<file path="config.mk">
export PLATFORM = asap7
export DESIGN_NAME = wb_master_sequencer
export DESIGN_NICKNAME = d
export VERILOG_FILES = /design/src/rtl/wb_master_sequencer_pkg.sv /design/src/rtl/rr_arbiter.sv /design/src/rtl/wb_master_sequencer.sv
export SDC_FILE = /design/constraint.sdc
export NUM_CORES = 1
export LEC_CHECK = 0
export ABC_AREA = 1
export BUFFER_PORTS_ARGS = -buffer_cell BUFx2_ASAP7_75t_R
export CAP_MARGIN = 0
export CORE_ASPECT_RATIO = 1.2
export CORE_MARGIN = 0.5
export CORE_UTILIZATION = 30
export CORNER = TC
export CTS_BUF_LIST = BUFx2_ASAP7_75t_R BUFx4_ASAP7_75t_R BUFx8_ASAP7_75t_R
export DETAILED_ROUTE_END_ITERATION = 10
export HOLD_SLACK_MARGIN = 6.0
export MAX_ROUTING_LAYER = M5
export PLACE_DENSITY = 0.52
export SLEW_MARGIN = 20
export SYNTH_ARGS = -nofsm -noshare
export SYNTH_HDL_FRONTEND = slang
export SYNTH_SLANG_ARGS = --single-unit
</file>
<file path="constraint.sdc">
# times in ps, capacitances in fF
create_clock -name wb_clk -period 619 [get_ports wb_clk]
set_input_delay 30.95 -clock wb_clk [delete_from_list [all_inputs] [get_ports wb_clk]]
set_output_delay 30.95 -clock wb_clk [all_outputs]
set_load 0.5 [all_outputs]
</file>
<file path="src/rtl/wb_master_sequencer_pkg.sv">
// rtl/wb_master_sequencer_pkg.sv - shared types and constants for the wb master sequencer
// Purpose : FSM state encoding, default parameters and the index-width helper
//           used by wb_master_sequencer and its round-robin arbiter.
// Ports   : none (package).
package wb_master_sequencer_pkg;

    typedef enum logic [2:0] {
        ST_IDLE       = 3'd0,
        ST_ISSUE      = 3'd1,
        ST_WAIT_START = 3'd2,
        ST_WAIT_DONE  = 3'd3,
        ST_RESPOND    = 3'd4,
        ST_DRAIN      = 3'd5
    } seq_state_e;

    localparam int unsigned DEFAULT_NUM_REQ = 4;
    localparam int unsigned DEFAULT_TIMEOUT = 256;

    // Width of a requester index; never below one bit.
    function automatic int unsigned idx_width(input int unsigned n);
        return (n <= 1) ? 1 : $clog2(n);
    endfunction

endpackage

</file>
<file path="src/rtl/rr_arbiter.sv">
// rtl/rr_arbiter.sv - combinational round-robin pick
// Purpose : choose the lowest requesting index at or after ptr, wrapping
//           around to index 0, and report it one-hot and as a binary index.
// Ports   : req  [N-1:0]  request vector
//           ptr  [IW-1:0] first index with priority this cycle
//           gnt  [N-1:0]  one-hot winner (all zero when nobody requests)
//           idx  [IW-1:0] binary winner index (0 when nobody requests)
//           any           at least one request present
module rr_arbiter #(
    parameter int unsigned N  = 4,
    parameter int unsigned IW = 2
) (
    input  logic [N-1:0]  req,
    input  logic [IW-1:0] ptr,
    output logic [N-1:0]  gnt,
    output logic [IW-1:0] idx,
    output logic          any
);

    // Two passes replace a modulo rotation: first the indices at or above
    // ptr, then the wrapped-around indices below it.
    always_comb begin
        gnt = '0;
        idx = '0;
        any = 1'b0;
        for (int i = 0; i < int'(N); i++) begin
            if (!any && req[i] && (IW'(i) >= ptr)) begin
                any    = 1'b1;
                gnt[i] = 1'b1;
                idx    = IW'(i);
            end
        end
        for (int i = 0; i < int'(N); i++) begin
            if (!any && req[i] && (IW'(i) < ptr)) begin
                any    = 1'b1;
                gnt[i] = 1'b1;
                idx    = IW'(i);
            end
        end
    end

endmodule

</file>
<file path="src/rtl/wb_master_sequencer.sv">
// rtl/wb_master_sequencer.sv - round-robin sequencer sharing one wb_master_interface
// Purpose : serialise single-word read/write requests from NUM_REQ requesters
//           onto the start/address/selection/write/data_wr command port, follow
//           each transaction through active, and return data or timeout status.
// Ports   : wb_clk, wb_rst (async, active-low)
//           req_valid/req_write/req_addr/req_sel/req_wdata  requester inputs
//           req_ready   one-hot acceptance pulse
//           rsp_valid/rsp_err/rsp_rdata  completion to the granted requester
//           start/address/selection/write/data_wr  command to the master
//           active/data_rd  status and read data from the master
//           busy        sequencer not idle
module wb_master_sequencer
    import wb_master_sequencer_pkg::*;
#(
    parameter int unsigned NUM_REQ = DEFAULT_NUM_REQ,
    parameter int unsigned TIMEOUT = DEFAULT_TIMEOUT
) (
    input  logic                  wb_clk,
    input  logic                  wb_rst,
    input  logic [NUM_REQ-1:0]    req_valid,
    input  logic [NUM_REQ-1:0]    req_write,
    input  logic [NUM_REQ*32-1:0] req_addr,
    input  logic [NUM_REQ*4-1:0]  req_sel,
    input  logic [NUM_REQ*32-1:0] req_wdata,
    output logic [NUM_REQ-1:0]    req_ready,
    output logic [NUM_REQ-1:0]    rsp_valid,
    output logic                  rsp_err,
    output logic [31:0]           rsp_rdata,
    output logic                  start,
    output logic [31:0]           address,
    output logic [3:0]            selection,
    output logic                  write,
    output logic [31:0]           data_wr,
    input  logic                  active,
    input  logic [31:0]           data_rd,
    output logic                  busy
);

    localparam int unsigned IW      = idx_width(NUM_REQ);
    localparam logic [15:0] TO_LAST = 16'(TIMEOUT - 1);

    seq_state_e    state_q, state_d;
    logic [IW-1:0] rr_ptr_q, rr_ptr_d;
    logic [IW-1:0] gnt_idx_q, gnt_idx_d;
    logic [15:0]   cnt_q, cnt_d;
    logic [31:0]   address_q, address_d;
    logic [3:0]    sel_q, sel_d;
    logic          write_q, write_d;
    logic [31:0]   wdata_q, wdata_d;
    logic [31:0]   rdata_q, rdata_d;
    logic          err_q, err_d;

    logic [NUM_REQ-1:0] arb_gnt;
    logic [IW-1:0]      arb_idx;
    logic               arb_any;

    logic [31:0] pick_addr;
    logic [3:0]  pick_sel;
    logic        pick_write;
    logic [31:0] pick_wdata;

    logic [15:0] cnt_inc;
    logic        timeout_hit;

    rr_arbiter #(
        .N  (NUM_REQ),
        .IW (IW)
    ) u_rr_arbiter (
        .req (req_valid),
        .ptr (rr_ptr_q),
        .gnt (arb_gnt),
        .idx (arb_idx),
        .any (arb_any)
    );

    // Fields of the arbitration winner.
    always_comb begin
        pick_addr  = '0;
        pick_sel   = '0;
        pick_write = 1'b0;
        pick_wdata = '0;
        for (int i = 0; i < int'(NUM_REQ); i++) begin
            if (arb_gnt[i]) begin
                pick_addr  = req_addr[32*i +: 32];
                pick_sel   = req_sel[4*i +: 4];
                pick_write = req_write[i];
                pick_wdata = req_wdata[32*i +: 32];
            end
        end
    end

    // Saturating increment. The wait ends in the cycle the counter is
    // written with TIMEOUT-1, so RESPOND lands TIMEOUT cycles after start.
    always_comb begin
        cnt_inc     = (cnt_q == 16'hFFFF) ? cnt_q : cnt_q + 16'd1;
        timeout_hit = (cnt_inc >= TO_LAST);
    end

    // State and datapath registers.
    always_ff @(posedge wb_clk or negedge wb_rst) begin
        if (!wb_rst) begin
            state_q   <= ST_IDLE;
            rr_ptr_q  <= '0;
            gnt_idx_q <= '0;
            cnt_q     <= '0;
            address_q <= '0;
            sel_q     <= '0;
            write_q   <= 1'b0;
            wdata_q   <= '0;
            rdata_q   <= '0;
            err_q     <= 1'b0;
        end else begin
            state_q   <= state_d;
            rr_ptr_q  <= rr_ptr_d;
            gnt_idx_q <= gnt_idx_d;
            cnt_q     <= cnt_d;
            address_q <= address_d;
            sel_q     <= sel_d;
            write_q   <= write_d;
            wdata_q   <= wdata_d;
            rdata_q   <= rdata_d;
            err_q     <= err_d;
        end
    end

    // Next state. Normal progress of the master wins over a coincident timeout.
    always_comb begin
        state_d = state_q;
        case (state_q)
            ST_IDLE:       if (arb_any) state_d = ST_ISSUE;
            ST_ISSUE:      state_d = ST_WAIT_START;
            ST_WAIT_START: begin
                if (active)           state_d = ST_WAIT_DONE;
                else if (timeout_hit) state_d = ST_RESPOND;
            end
            ST_WAIT_DONE:  begin
                if (!active)          state_d = ST_RESPOND;
                else if (timeout_hit) state_d = ST_RESPOND;
            end
            ST_RESPOND:    state_d = (err_q && active) ? ST_DRAIN : ST_IDLE;
            ST_DRAIN:      if (!active) state_d = ST_IDLE;
            default:       state_d = ST_IDLE;
        endcase
    end

    // Command registers, grant bookkeeping, timeout counter and response data.
    always_comb begin
        rr_ptr_d  = rr_ptr_q;
        gnt_idx_d = gnt_idx_q;
        cnt_d     = cnt_q;
        address_d = address_q;
        sel_d     = sel_q;
        write_d   = write_q;
        wdata_d   = wdata_q;
        rdata_d   = rdata_q;
        err_d     = err_q;
        case (state_q)
            ST_IDLE: begin
                if (arb_any) begin
                    address_d = pick_addr;
                    sel_d     = pick_sel;
                    write_d   = pick_write;
                    wdata_d   = pick_wdata;
                    gnt_idx_d = arb_idx;
                    rr_ptr_d  = (arb_idx == IW'(NUM_REQ - 1)) ? '0 : arb_idx + 1'b1;
                end
            end
            ST_ISSUE: cnt_d = '0;
            ST_WAIT_START: begin
                cnt_d = cnt_inc;
                if (!active && timeout_hit) begin
                    err_d   = 1'b1;
                    rdata_d = '0;
                end
            end
            ST_WAIT_DONE: begin
                cnt_d = cnt_inc;
                if (!active) begin
                    err_d   = 1'b0;
                    rdata_d = write_q ? 32'd0 : data_rd;
                end else if (timeout_hit) begin
                    err_d   = 1'b1;
                    rdata_d = '0;
                end
            end
            default: ;
        endcase
    end

    // Outputs. req_ready is a Mealy output of IDLE; it is masked by the reset
    // so every output reads 0 while wb_rst is held low.
    always_comb begin
        req_ready = (state_q == ST_IDLE && wb_rst) ? arb_gnt : '0;
        rsp_valid = '0;
        for (int i = 0; i < int'(NUM_REQ); i++) begin
            rsp_valid[i] = (state_q == ST_RESPOND) && (gnt_idx_q == IW'(i));
        end
        rsp_err   = (state_q == ST_RESPOND) && err_q;
        rsp_rdata = rdata_q;
        start     = (state_q == ST_ISSUE);
        address   = address_q;
        selection = sel_q;
        write     = write_q;
        data_wr   = wdata_q;
        busy      = (state_q != ST_IDLE);
    end

endmodule

</file>
==> flow_summary.toml, run 1 <==
[worst_setup_path]
timing.critical_path.slowest_stage_cell = "DFFASRHQNx1_ASAP7_75t_R"
cp.buffers_inverters = 2
critical_path_required_ps = 664
crit_fanout = 24
arrival_ps = 537
critical_path.cell_chain = "NOR2x2, NAND2x2, NOR2x2, AND2x6, INVx4, OAI21x1, NAND3x2, AOI21x1, NAND2x2, BUFx6f, NAND3x1, NAND2x2"
worstSetupPathType = "reg2reg"
endpoint_kind = "flop"
crit_top_cell = "NAND2x2_ASAP7_75t_R"
max_stage_delay_ps = 85
worst_path_dominant_cell_family = "simple AND/OR/NAND/NOR gates"
kind_of_start_point_of_the_critical_path = "flop"

[finish]
layout.cell_area.non_filler_um2 = 203
layout.cells.non_filler = 2057
number_of_antenna_diodes = 0
final_layout_size_suffix_gt1_share_pct = 54.9
area_growth_pct = 52.8
fillCellCount = 2421
design.final.nets = 2189

[floorplan]
coreArea_um2 = 440
ioPinCount = 427
fp.dieArea_um2 = 487
die_height_um = 24.1
num_rows = 85
chipWidth_um = 20.2
floorplan.initialDensity_pct = 30.3

[synthesis]
synth_area_um2 = 133
ys_top_cells_by_area = "DFFASRHQNx1_ASAP7_75t_R (36%), AOI21x1_ASAP7_75t_R (15%), AND2x2_ASAP7_75t_R (8.3%)"
synth_area_per_cell_um2 = 0.138
synth_largest_type_area_fraction_pct = 35.6
syn_inst = 965
netlist-cell-type-count = 32
synth_compound_gate_area_share_pct = 29.0
synth_comb_area_leader = "compound AO/OA/AOI/OAI gates"
ys_seq_elements = 125
ys_warn_count = 1
synth_sequential_area_ratio_pct = 35.6
yosys.area_share.xor_xnor_pct = 0.602
post_synth_and_or_nand_nor_area_fraction_pct = 25.4
synthAdderAreaFrac_pct = 0
synth_area_leader_cell = "DFFASRHQNx1_ASAP7_75t_R"

[clocking]
cts_hold_buf = 335
total_cts_buffers = 17
tritoncts_clock_tree = "done"
worstSkewPairLatency_ps = 65
cts_root_buf = "BUFx8_ASAP7_75t_R"
path_clk_slew_ps = 16
cts_resized = 0
postCtsSetupRepairBufs = 0
cts-root-to-sink-buffers = 2
cts_sinks = 125
ctsHtreeMaxLevel = 4

[detailed_routing]
routedWlPerCell_um = 1.82
drt_pass1_iterations = 4
via_count = 12300
route.antenna.remaining_nets = 0
wirelength_um = 3750
wl_m4_um = 431
detail_route.drc_violations = 0
drt_first_iter_violations = 173
m3_wire_len_um = 1750
viasPerCell = 6.00
route.layer.m2.wl_um = 1400

[placed_design]
port_buffers = 426
postPlaceCellArea_um2 = 170
post-dp-hpwl_um = 2790
post-place-ws_ps = 131
gpl.final_weighted_congestion = 0.640
place.detailed.instances = 1637

[power_and_ir_drop]
internal_power_w = 0.00105
power.total_w = 0.00176
power_density_nw_per_um2 = 8640
clock_power_share_pct = 12.6
p_sw_share_pct = 40.5
power.static_leakage_nw = 150
p_switching_w = 0.000712
power.sequential.fraction_pct = 26.1
power.combinational.fraction_pct = 61.3
power.ir.vdd_worst_mv = 2.41

[worst_hold_path]
hp-class = "in2reg"

[timing]
max-slew-margin-rel_pct = 38.5
final_hold_viol_count = 0
max_slew.worst_pin.slew_ps = 197
max_freq_ghz = 2.03
rsz0062_at_grt = "no"
layout_worst_path_cycle_share_pct = 79.5
setup_tns_ps = 0
final-setup-viol-count = 0
skew_ps = 4.46
final_max_slew_viol_count = 0
timing.final.crit_period_ps = 492
fin_ws_ps = 127

[run_status]
result_of_the_run = "finished, final reports clean"

[grt]
vias_in_the_first_global_route = 12300
global_route_wire_length_before_repair_um = 5930
grt_start_max_net_pins = 72
grt_overflow = 0
globalRouteTotalUtil_pct = 12.3

[flow_run]
maximum_capacitance_violations = 0
## sequential cells by signal (all words and copies together), names as in the netlist, 2 cells and up
| signal | flops |
|---|---|
| selection | 4 |
| rsp_rdata | 32 |
| cnt_q | 16 |
| data_wr | 32 |
| gnt_idx_q | 2 |
| rr_ptr_q | 2 |
| state_q | 3 |
| address | 32 |
## routing by layer
metal	share of wire [%]	track usage, %	vias up
M6	0	-	0
M4	11	4.25	194
M3	47	18.4	774
M1	-	-	4880
M2	37	20.7	6491
M7	0	-	-
M5	4.3	3.15	0
## worst paths after layout
path                                            from                        end  slack (ps)  cells past startpoint
worst max-delay path            cnt_q[0]$_DFFE_PN0P_  rsp_rdata[12]$_DFFE_PN0P_         127                     12
worst min register to register     err_q$_DFFE_PN0P_          err_q$_DFFE_PN0P_          57                      1
worst min-delay path                    req_addr[27]    address[27]$_DFFE_PN0P_          10                      4
max in group asynchronous                     wb_rst     data_wr[2]$_DFFE_PN0P_         461                      5
min in group asynchronous                     wb_rst   rsp_rdata[9]$_DFFE_PN0P_          25                      4
worst max register to register  cnt_q[0]$_DFFE_PN0P_  rsp_rdata[12]$_DFFE_PN0P_         127                     12
## synth_stat cells
cell type and instances:
INVx1_ASAP7_75t_R 153, AO22x1_ASAP7_75t_R 36, NOR2x1_ASAP7_75t_R 34, AND4x1_ASAP7_75t_R 1, AO32x1_ASAP7_75t_R 2, NAND2x2_ASAP7_75t_R 33, NAND3x2_ASAP7_75t_R 1, AO21x1_ASAP7_75t_R 12
OA211x2_ASAP7_75t_R 1, XOR2x2_ASAP7_75t_R 5, AND5x1_ASAP7_75t_R 4, AOI21x1_ASAP7_75t_R 171, OAI21x1_ASAP7_75t_R 19, BUFx6f_ASAP7_75t_R 2, OR3x1_ASAP7_75t_R 3, AND2x6_ASAP7_75t_R 1
OA21x2_ASAP7_75t_R 2, AND3x1_ASAP7_75t_R 8, NOR3x1_ASAP7_75t_R 2, AOI221x1_ASAP7_75t_R 47, AND2x2_ASAP7_75t_R 127, BUFx2_ASAP7_75t_R 54, NAND2x1_ASAP7_75t_R 70, NAND3x1_ASAP7_75t_R 36
OR4x1_ASAP7_75t_R 2, INVx4_ASAP7_75t_R 1, AOI211x1_ASAP7_75t_R 1, DFFASRHQNx1_ASAP7_75t_R 125, NOR2x2_ASAP7_75t_R 3, BUFx12f_ASAP7_75t_R 6, TIEHIx1_ASAP7_75t_R 1, AOI22x1_ASAP7_75t_R 2
## cell families (layout without fill, tap and decap cells)
logic type	after synthesis	after routing
buffers and inverters	216	1014
other	1	125
flip-flops	125	125
XOR/XNOR	5	5
AND/OR/NAND/NOR	325	325
AO/OA/AOI/OAI	293	293
## worst reg2reg max path, stage delays in order, from the launching register on
cell and delay (ps):
DFFASRHQNx1_ASAP7_75t_R 85, NOR2x2_ASAP7_75t_R 38, NAND2x2_ASAP7_75t_R 30, NOR2x2_ASAP7_75t_R 37, AND2x6_ASAP7_75t_R 44, INVx4_ASAP7_75t_R 19
OAI21x1_ASAP7_75t_R 24, NAND3x2_ASAP7_75t_R 30, AOI21x1_ASAP7_75t_R 27, NAND2x2_ASAP7_75t_R 41, BUFx6f_ASAP7_75t_R 49, NAND3x1_ASAP7_75t_R 36
NAND2x2_ASAP7_75t_R 16
## through the flow
stage	util [%]	hold slack, ps
4_1_cts	45.3	1.71
2_1_floorplan	-	9.79
3_5_place_dp	38.8	57.7
3_3_place_gp	38.8	57.3
6_report	46.2	10.5
5_1_grt	46.2	6.09
## cell usage in the layout, fill, tap and decap left out, types with 10 or more instances in the layout
cell type and n:
AND2x2_ASAP7_75t_R 127, AO21x1_ASAP7_75t_R 10, AO22x1_ASAP7_75t_R 36, AOI21x1_ASAP7_75t_R 171, AOI221x1_ASAP7_75t_R 47, BUFx2_ASAP7_75t_R 812, BUFx8_ASAP7_75t_R 19, DFFASRHQNx1_ASAP7_75t_R 125
INVx1_ASAP7_75t_R 153, NAND2x1_ASAP7_75t_R 70, NAND2x2_ASAP7_75t_R 33, NAND3x1_ASAP7_75t_R 36, NOR2x1_ASAP7_75t_R 34, OAI21x1_ASAP7_75t_R 19, TIEHIx1_ASAP7_75t_R 125
## layout make-up
type / count / area, um2 / share of cell area, %
multi-input combinational: 623 / 73.1 / 35.9
timing repair buffer: 828 / 61.3 / 30.1
sequential: 125 / 47.4 / 23.3
inverter: 154 / 6.78 / 3.33
tie: 125 / 5.47 / 2.69
tap: 170 / 4.96 / 2.44
clock buffer: 19 / 3.32 / 1.63
clock inverter: 13 / 1.11 / 0.545
## power by group through the flow
stage / sequential, W / combinational, W / clock (W)
detailed placement: 0.000464 / 0.000905 / 0
finish: 0.000459 / 0.00108 / 0.000221
global placement: 0.000464 / 0.000901 / 0
floorplan: 0.000448 / 0.000696 / 0
CTS: 0.000460 / 0.00107 / 0.000227
global route: 0.000466 / 0.00115 / 0.000235
Note: power is estimated with default switching activity, not from simulation.
==> run 2: changes to the inputs <==
--- a/config.mk
+++ b/config.mk
@@ -5,7 +5,7 @@
 export SDC_FILE = /design/constraint.sdc
 export NUM_CORES = 1
 export LEC_CHECK = 0
-export ABC_AREA = 1
+export ABC_AREA = 0
 export BUFFER_PORTS_ARGS = -buffer_cell BUFx2_ASAP7_75t_R
 export CAP_MARGIN = 0
 export CORE_ASPECT_RATIO = 1.2
@@ -16,7 +16,7 @@
 export DETAILED_ROUTE_END_ITERATION = 10
 export HOLD_SLACK_MARGIN = 6.0
 export MAX_ROUTING_LAYER = M5
-export PLACE_DENSITY = 0.52
+export PLACE_DENSITY = 0.51
 export SLEW_MARGIN = 20
 export SYNTH_ARGS = -nofsm -noshare
 export SYNTH_HDL_FRONTEND = slang
==> constraint.sdc (replaced) <==
# times in ps, capacitances in fF
create_clock -name wb_clk -period 510 [get_ports wb_clk]
set_input_delay 25.5 -clock wb_clk [delete_from_list [all_inputs] [get_ports wb_clk]]
set_output_delay 25.5 -clock wb_clk [all_outputs]
set_load 0.5 [all_outputs]
==> flow_summary.toml, run 2 <==
[clocking]
cts-root-to-sink-buffers = 2
postCtsSetupRepairBufs = 0
path_clk_slew_ps = 16
cts_resized = 0
cts_sinks = 125
total_cts_buffers = 17
tritoncts_clock_tree = "done"
cts_hold_buf = 120
cts_root_buf = "BUFx8_ASAP7_75t_R"
worstSkewPairLatency_ps = 64
ctsHtreeMaxLevel = 4

[detailed_routing]
detail_route.drc_violations = 0
route.antenna.remaining_nets = 0
drt_first_iter_violations = 492
routedWlPerCell_um = 2.50
wirelength_um = 4690
via_count = 13800
drt_pass1_iterations = 6
viasPerCell = 7.34

[timing]
layout_worst_path_cycle_share_pct = 86.8
fin_ws_ps = 67.5
max-slew-margin-rel_pct = 23.2
timing.final.crit_period_ps = 443
rsz0062_at_grt = "no"
max_freq_ghz = 2.26
final_hold_viol_count = 0
final-setup-viol-count = 0
setup_tns_ps = 0
max_slew.worst_pin.slew_ps = 246
final_max_slew_viol_count = 0
skew_ps = 4.47

[synthesis]
synth_largest_type_area_fraction_pct = 32.9
synth_sequential_area_ratio_pct = 32.9
ys_top_cells_by_area = "DFFASRHQNx1_ASAP7_75t_R (33%), AO21x1_ASAP7_75t_R (8.8%), AO221x1_ASAP7_75t_R (7.1%)"
async_flop_share_pct = 100
synth_area_leader_cell = "DFFASRHQNx1_ASAP7_75t_R"
synth_area_um2 = 144
syn_inst = 1080
dominantRegCellSynth = "DFFASRHQNx1_ASAP7_75t_R"
synth_compound_gate_area_share_pct = 44.8
synthAdderAreaFrac_pct = 0
cell_with_the_most_instances_after_synthesis = "AO21x1_ASAP7_75t_R"
synth_area_per_cell_um2 = 0.134
ys_seq_elements = 125
yosys.area_share.xor_xnor_pct = 0.334
ys_warn_count = 1
netlist-cell-type-count = 36
post_synth_and_or_nand_nor_area_fraction_pct = 12.1
netlist_top_cells_count = "AO21x1_ASAP7_75t_R (145), INVx1_ASAP7_75t_R (126), DFFASRHQNx1_ASAP7_75t_R (125)"
synth_comb_area_leader = "compound AO/OA/AOI/OAI gates"

[placed_design]
place.detailed.instances = 1722
post-dp-hpwl_um = 3310
post-place-ws_ps = 70.6
postPlaceCellArea_um2 = 180
port_buffers = 426
gpl.final_weighted_congestion = 0.670

[finish]
final_layout_size_suffix_gt1_share_pct = 48.3
fillCellCount = 2475
number_of_antenna_diodes = 0
design.final.nets = 2002
multi_input_area_um2 = 82.6
layout.cell_area.non_filler_um2 = 193
layout_commonest_cell = "BUFx2_ASAP7_75t_R"
area.sequential_um2 = 47.4
layout.cells.non_filler = 1876
mostFrequentLayoutCells = "BUFx2_ASAP7_75t_R (548), AO21x1_ASAP7_75t_R (145), INVx1_ASAP7_75t_R (126)"
area_growth_pct = 34.0
layout.core_utilization_pct = 40.8

[worst_setup_path]
regToRegStartpoint = "cnt_q[9]$_DFFE_PN0P_"
arrival_ps = 487
critical_path.startpoint = "cnt_q[9]$_DFFE_PN0P_"
kind_of_start_point_of_the_critical_path = "flop"
r2r-end = "rsp_rdata[10]$_DFFE_PN0P_"
worstSetupPathType = "reg2reg"
endpoint_kind = "flop"
ff2ff_path_depth = 7
timing.reg2reg.setup_slack_ps = 67
crit_fanout = 12
critical_path_required_ps = 554

[grt]
vias_in_the_first_global_route = 13300
grt_overflow = 0
globalRouteTotalUtil_pct = 13.9
global_route_wire_length_before_repair_um = 7050
grt_start_max_net_pins = 95

[floorplan]
floorplan.initialDensity_pct = 30.5
die_height_um = 25.0
ioPinCount = 427
coreArea_um2 = 473
chipWidth_um = 21.0
num_rows = 88
fp.dieArea_um2 = 526

[power_and_ir_drop]
power_density_nw_per_um2 = 11000
power.ir.vdd_worst_mv = 3.81
power.static_leakage_nw = 139

[worst_hold_path]
hp-class = "in2async"

[run_status]
result_of_the_run = "finished, final reports clean"

[flow_run]
maximum_capacitance_violations = 0
-- run 2: logic make-up after synthesis --
logic type,Yosys count
XOR/XNOR,3
AND/OR/NAND/NOR,195
AO/OA/AOI/OAI,517
buffers and inverters,239
other,1
flip-flops,125
-- run 2: critical path: stages (launching register included) --
cell and delay (ps):
DFFASRHQNx1_ASAP7_75t_R 82, OR4x1_ASAP7_75t_R 59, OR4x1_ASAP7_75t_R 72, NAND2x1_ASAP7_75t_R 21, AO221x1_ASAP7_75t_R 86, BUFx3_ASAP7_75t_R 46
AO211x2_ASAP7_75t_R 28, AND3x1_ASAP7_75t_R 24
-- run 2: power breakdown --
part / total [W] / switching [W] / leakage [nW] / internal, W
clock network: 0.000263 / 0.000130 / 5.67 / 0.000133
logic: 0.00133 / 0.000594 / 112 / 0.000731
registers: 0.000536 / 0.0000793 / 21.2 / 0.000457
-- run 2: area by class of cell --
cell class	count	share of cell area [%]
Clock buffer	19	1.67
Clock inverter	13	0.581
Inverter	126	2.85
Multi-Input combinational cell	715	42.7
Sequential cell	125	24.5
Tap cell	176	2.65
Tie cell	125	2.83
Timing Repair Buffer	577	22.2
-- run 2: metal layers --
layer	up-vias	GRT usage (%)	wire, um
M1	5146	-	-
M2	7409	23.4	1700
M3	1027	21.8	2270
M4	180	4.29	558
M5	0	2.77	163
M6	0	-	0
M7	-	-	0
-- run 2: through the flow --
stage                     power [W]  hold WS, ps
after floorplan             0.00152         4.34
after global placement      0.00180         44.9
after detailed placement    0.00181         45.5
after CTS                   0.00214         6.12
after global routing        0.00222         6.55
final                       0.00212         3.78
-- run 2: how the worst max path moves through the flow --
stage	to	slack [ps]
after CTS	rsp_rdata[10]$_DFFE_PN0P_	67
after global routing	rsp_rdata[10]$_DFFE_PN0P_	51
final	rsp_rdata[10]$_DFFE_PN0P_	67
after global placement	rsp_rdata[12]$_DFFE_PN0P_	73
after detailed placement	rsp_rdata[10]$_DFFE_PN0P_	71
after floorplan	state_q[0]$_DFFE_PN0P_	120
==> run 3: changes to the inputs <==
--- a/config.mk
+++ b/config.mk
@@ -12,7 +12,7 @@
 export CORE_MARGIN = 0.5
 export CORE_UTILIZATION = 30
 export CORNER = TC
-export CTS_BUF_LIST = BUFx2_ASAP7_75t_R BUFx4_ASAP7_75t_R BUFx8_ASAP7_75t_R
+export CTS_BUF_LIST = BUFx8_ASAP7_75t_R
 export DETAILED_ROUTE_END_ITERATION = 10
 export HOLD_SLACK_MARGIN = 6.0
 export MAX_ROUTING_LAYER = M5
==> flow_summary.toml, run 3 (synthesis results as in run 2) <==
[run_status]
result_of_the_run = "finished, final reports clean"

[timing]
rsz0062_at_grt = "no"
max-slew-margin-rel_pct = 23.1
layout_worst_path_cycle_share_pct = 86.9
final-setup-viol-count = 0
max_slew.worst_pin.slew_ps = 246
final_hold_viol_count = 0
skew_ps = 4.53
final_max_slew_viol_count = 0
timing.final.crit_period_ps = 443
max_freq_ghz = 2.26
worst_hold_slack_ps = 3.39
setup_tns_ps = 0

[detailed_routing]
drt_pass1_iterations = 4
via_count = 13800
viasPerCell = 7.34
wirelength_um = 4700
route.antenna.remaining_nets = 0
routedWlPerCell_um = 2.50
drt_first_iter_violations = 493
detail_route.drc_violations = 0

[finish]
design.final.nets = 2002
layout_commonest_cell = "BUFx2_ASAP7_75t_R"
final_layout_size_suffix_gt1_share_pct = 48.2
area_growth_pct = 34.0
mostFrequentLayoutCells = "BUFx2_ASAP7_75t_R (547), AO21x1_ASAP7_75t_R (145), INVx1_ASAP7_75t_R (127)"
number_of_antenna_diodes = 0

[clocking]
postCtsSetupRepairBufs = 0
path_clk_slew_ps = 16
total_cts_buffers = 17
worstSkewPairLatency_ps = 65
cts_root_buf = "BUFx8_ASAP7_75t_R"
cts-root-to-sink-buffers = 2
ctsHtreeMaxLevel = 4
cts_resized = 0
tritoncts_clock_tree = "done"
cts_sinks = 125

[worst_setup_path]
timing.critical_path.slowest_stage_cell = "AO221x1_ASAP7_75t_R"
endpoint_kind = "flop"
critical_path_required_ps = 555
arrival_ps = 488
kind_of_start_point_of_the_critical_path = "flop"
crit_fanout = 12
worst_path_dominant_cell_family = "simple AND/OR/NAND/NOR gates"
critical_path.cell_chain = "OR4x1, OR4x1, NAND2x1, AO221x1, BUFx3, AO211x2, AND3x1"
worstSetupPathType = "reg2reg"
cp.buffers_inverters = 1
max_stage_delay_ps = 87
crit_top_cell = "OR4x1_ASAP7_75t_R"

[placed_design]
port_buffers = 426
gpl.final_weighted_congestion = 0.670
post-dp-hpwl_um = 3310

[grt]
globalRouteTotalUtil_pct = 13.9
global_route_wire_length_before_repair_um = 7050
grt_overflow = 0
vias_in_the_first_global_route = 13300
grt_start_max_net_pins = 95

[floorplan]
num_rows = 88
ioPinCount = 427
floorplan.initialDensity_pct = 30.5
fp.dieArea_um2 = 526
die_height_um = 25.0
chipWidth_um = 21.0
coreArea_um2 = 473

[power_and_ir_drop]
power.ir.vdd_worst_mv = 3.81
power.static_leakage_nw = 139
power_density_nw_per_um2 = 11000

[flow_run]
maximum_capacitance_violations = 0

[worst_hold_path]
hp-class = "in2async"
## run 3: area by class of cell
cell class,count,area (um2)
inverter,126,5.51
tap,176,5.13
tie,125,5.47
timing repair buffer,577,42.9
clock buffer,18,3.15
sequential,125,47.4
multi-input combinational,715,82.6
fill,2476,280
clock inverter,14,1.17
## run 3: power by group
part | leakage [nW] | switching, W | internal (W)
Sequential | 21.2 | 0.0000792 | 0.000457
Clock | 5.63 | 0.000131 | 0.000132
Combinational | 112 | 0.000595 | 0.000731
## run 3: what timing repair did
action | CTS | global route
endpoints found under the setup margin | 0 | 0
hold buffers | 120 | 2
hold endpoints to repair | 95 | 2
## run 3: final timing paths
| path | from | to | slack, ps | cells after the start |
|---|---|---|---|---|
| min in group wb_clk | req_wdata[75] | data_wr[11]$_DFFE_PN0P_ | 10 | 3 |
| worst min-delay path | wb_rst | rsp_rdata[24]$_DFFE_PN0P_ | 3 | 3 |
| worst min register to register | cnt_q[11]$_DFFE_PN0P_ | cnt_q[11]$_DFFE_PN0P_ | 64 | 1 |
| worst max-delay path | cnt_q[9]$_DFFE_PN0P_ | rsp_rdata[10]$_DFFE_PN0P_ | 67 | 7 |
| worst max register to register | cnt_q[9]$_DFFE_PN0P_ | rsp_rdata[10]$_DFFE_PN0P_ | 67 | 7 |
| max in group asynchronous | wb_rst | cnt_q[11]$_DFFE_PN0P_ | 432 | 3 |
## run 3: worst reg2reg max path: stages, from the launching register on
cell,delay (ps)
DFFASRHQNx1_ASAP7_75t_R,82
OR4x1_ASAP7_75t_R,60
OR4x1_ASAP7_75t_R,72
NAND2x1_ASAP7_75t_R,23
AO221x1_ASAP7_75t_R,87
BUFx3_ASAP7_75t_R,49
AO211x2_ASAP7_75t_R,28
AND3x1_ASAP7_75t_R,24
## run 3: metrics by stage
step / setup slack [ps] / cell area, um2 / util (%) / power, W / std cells
after floorplan: 120 / 150 / - / 0.00152 / 1204
after global placement: 73.1 / 180 / 38.0 / 0.00180 / 1722
after detailed placement: 70.6 / 180 / 38.0 / 0.00181 / 1722
after CTS: 66.6 / 193 / 40.8 / 0.00213 / 1874
after global routing: 51.0 / 193 / 40.8 / 0.00222 / 1876
final: 67.0 / 193 / 40.8 / 0.00212 / 1876
## run 3: layer usage
metal | routed length [um] | GRT usage, % | vias up
M4 | 555 | 4.29 | 173
M5 | 154 | 2.77 | 0
M6 | 0 | - | 0
M2 | 1710 | 23.4 | 7435
M3 | 2270 | 21.8 | 1017
M1 | - | - | 5146
M7 | 0 | - | -
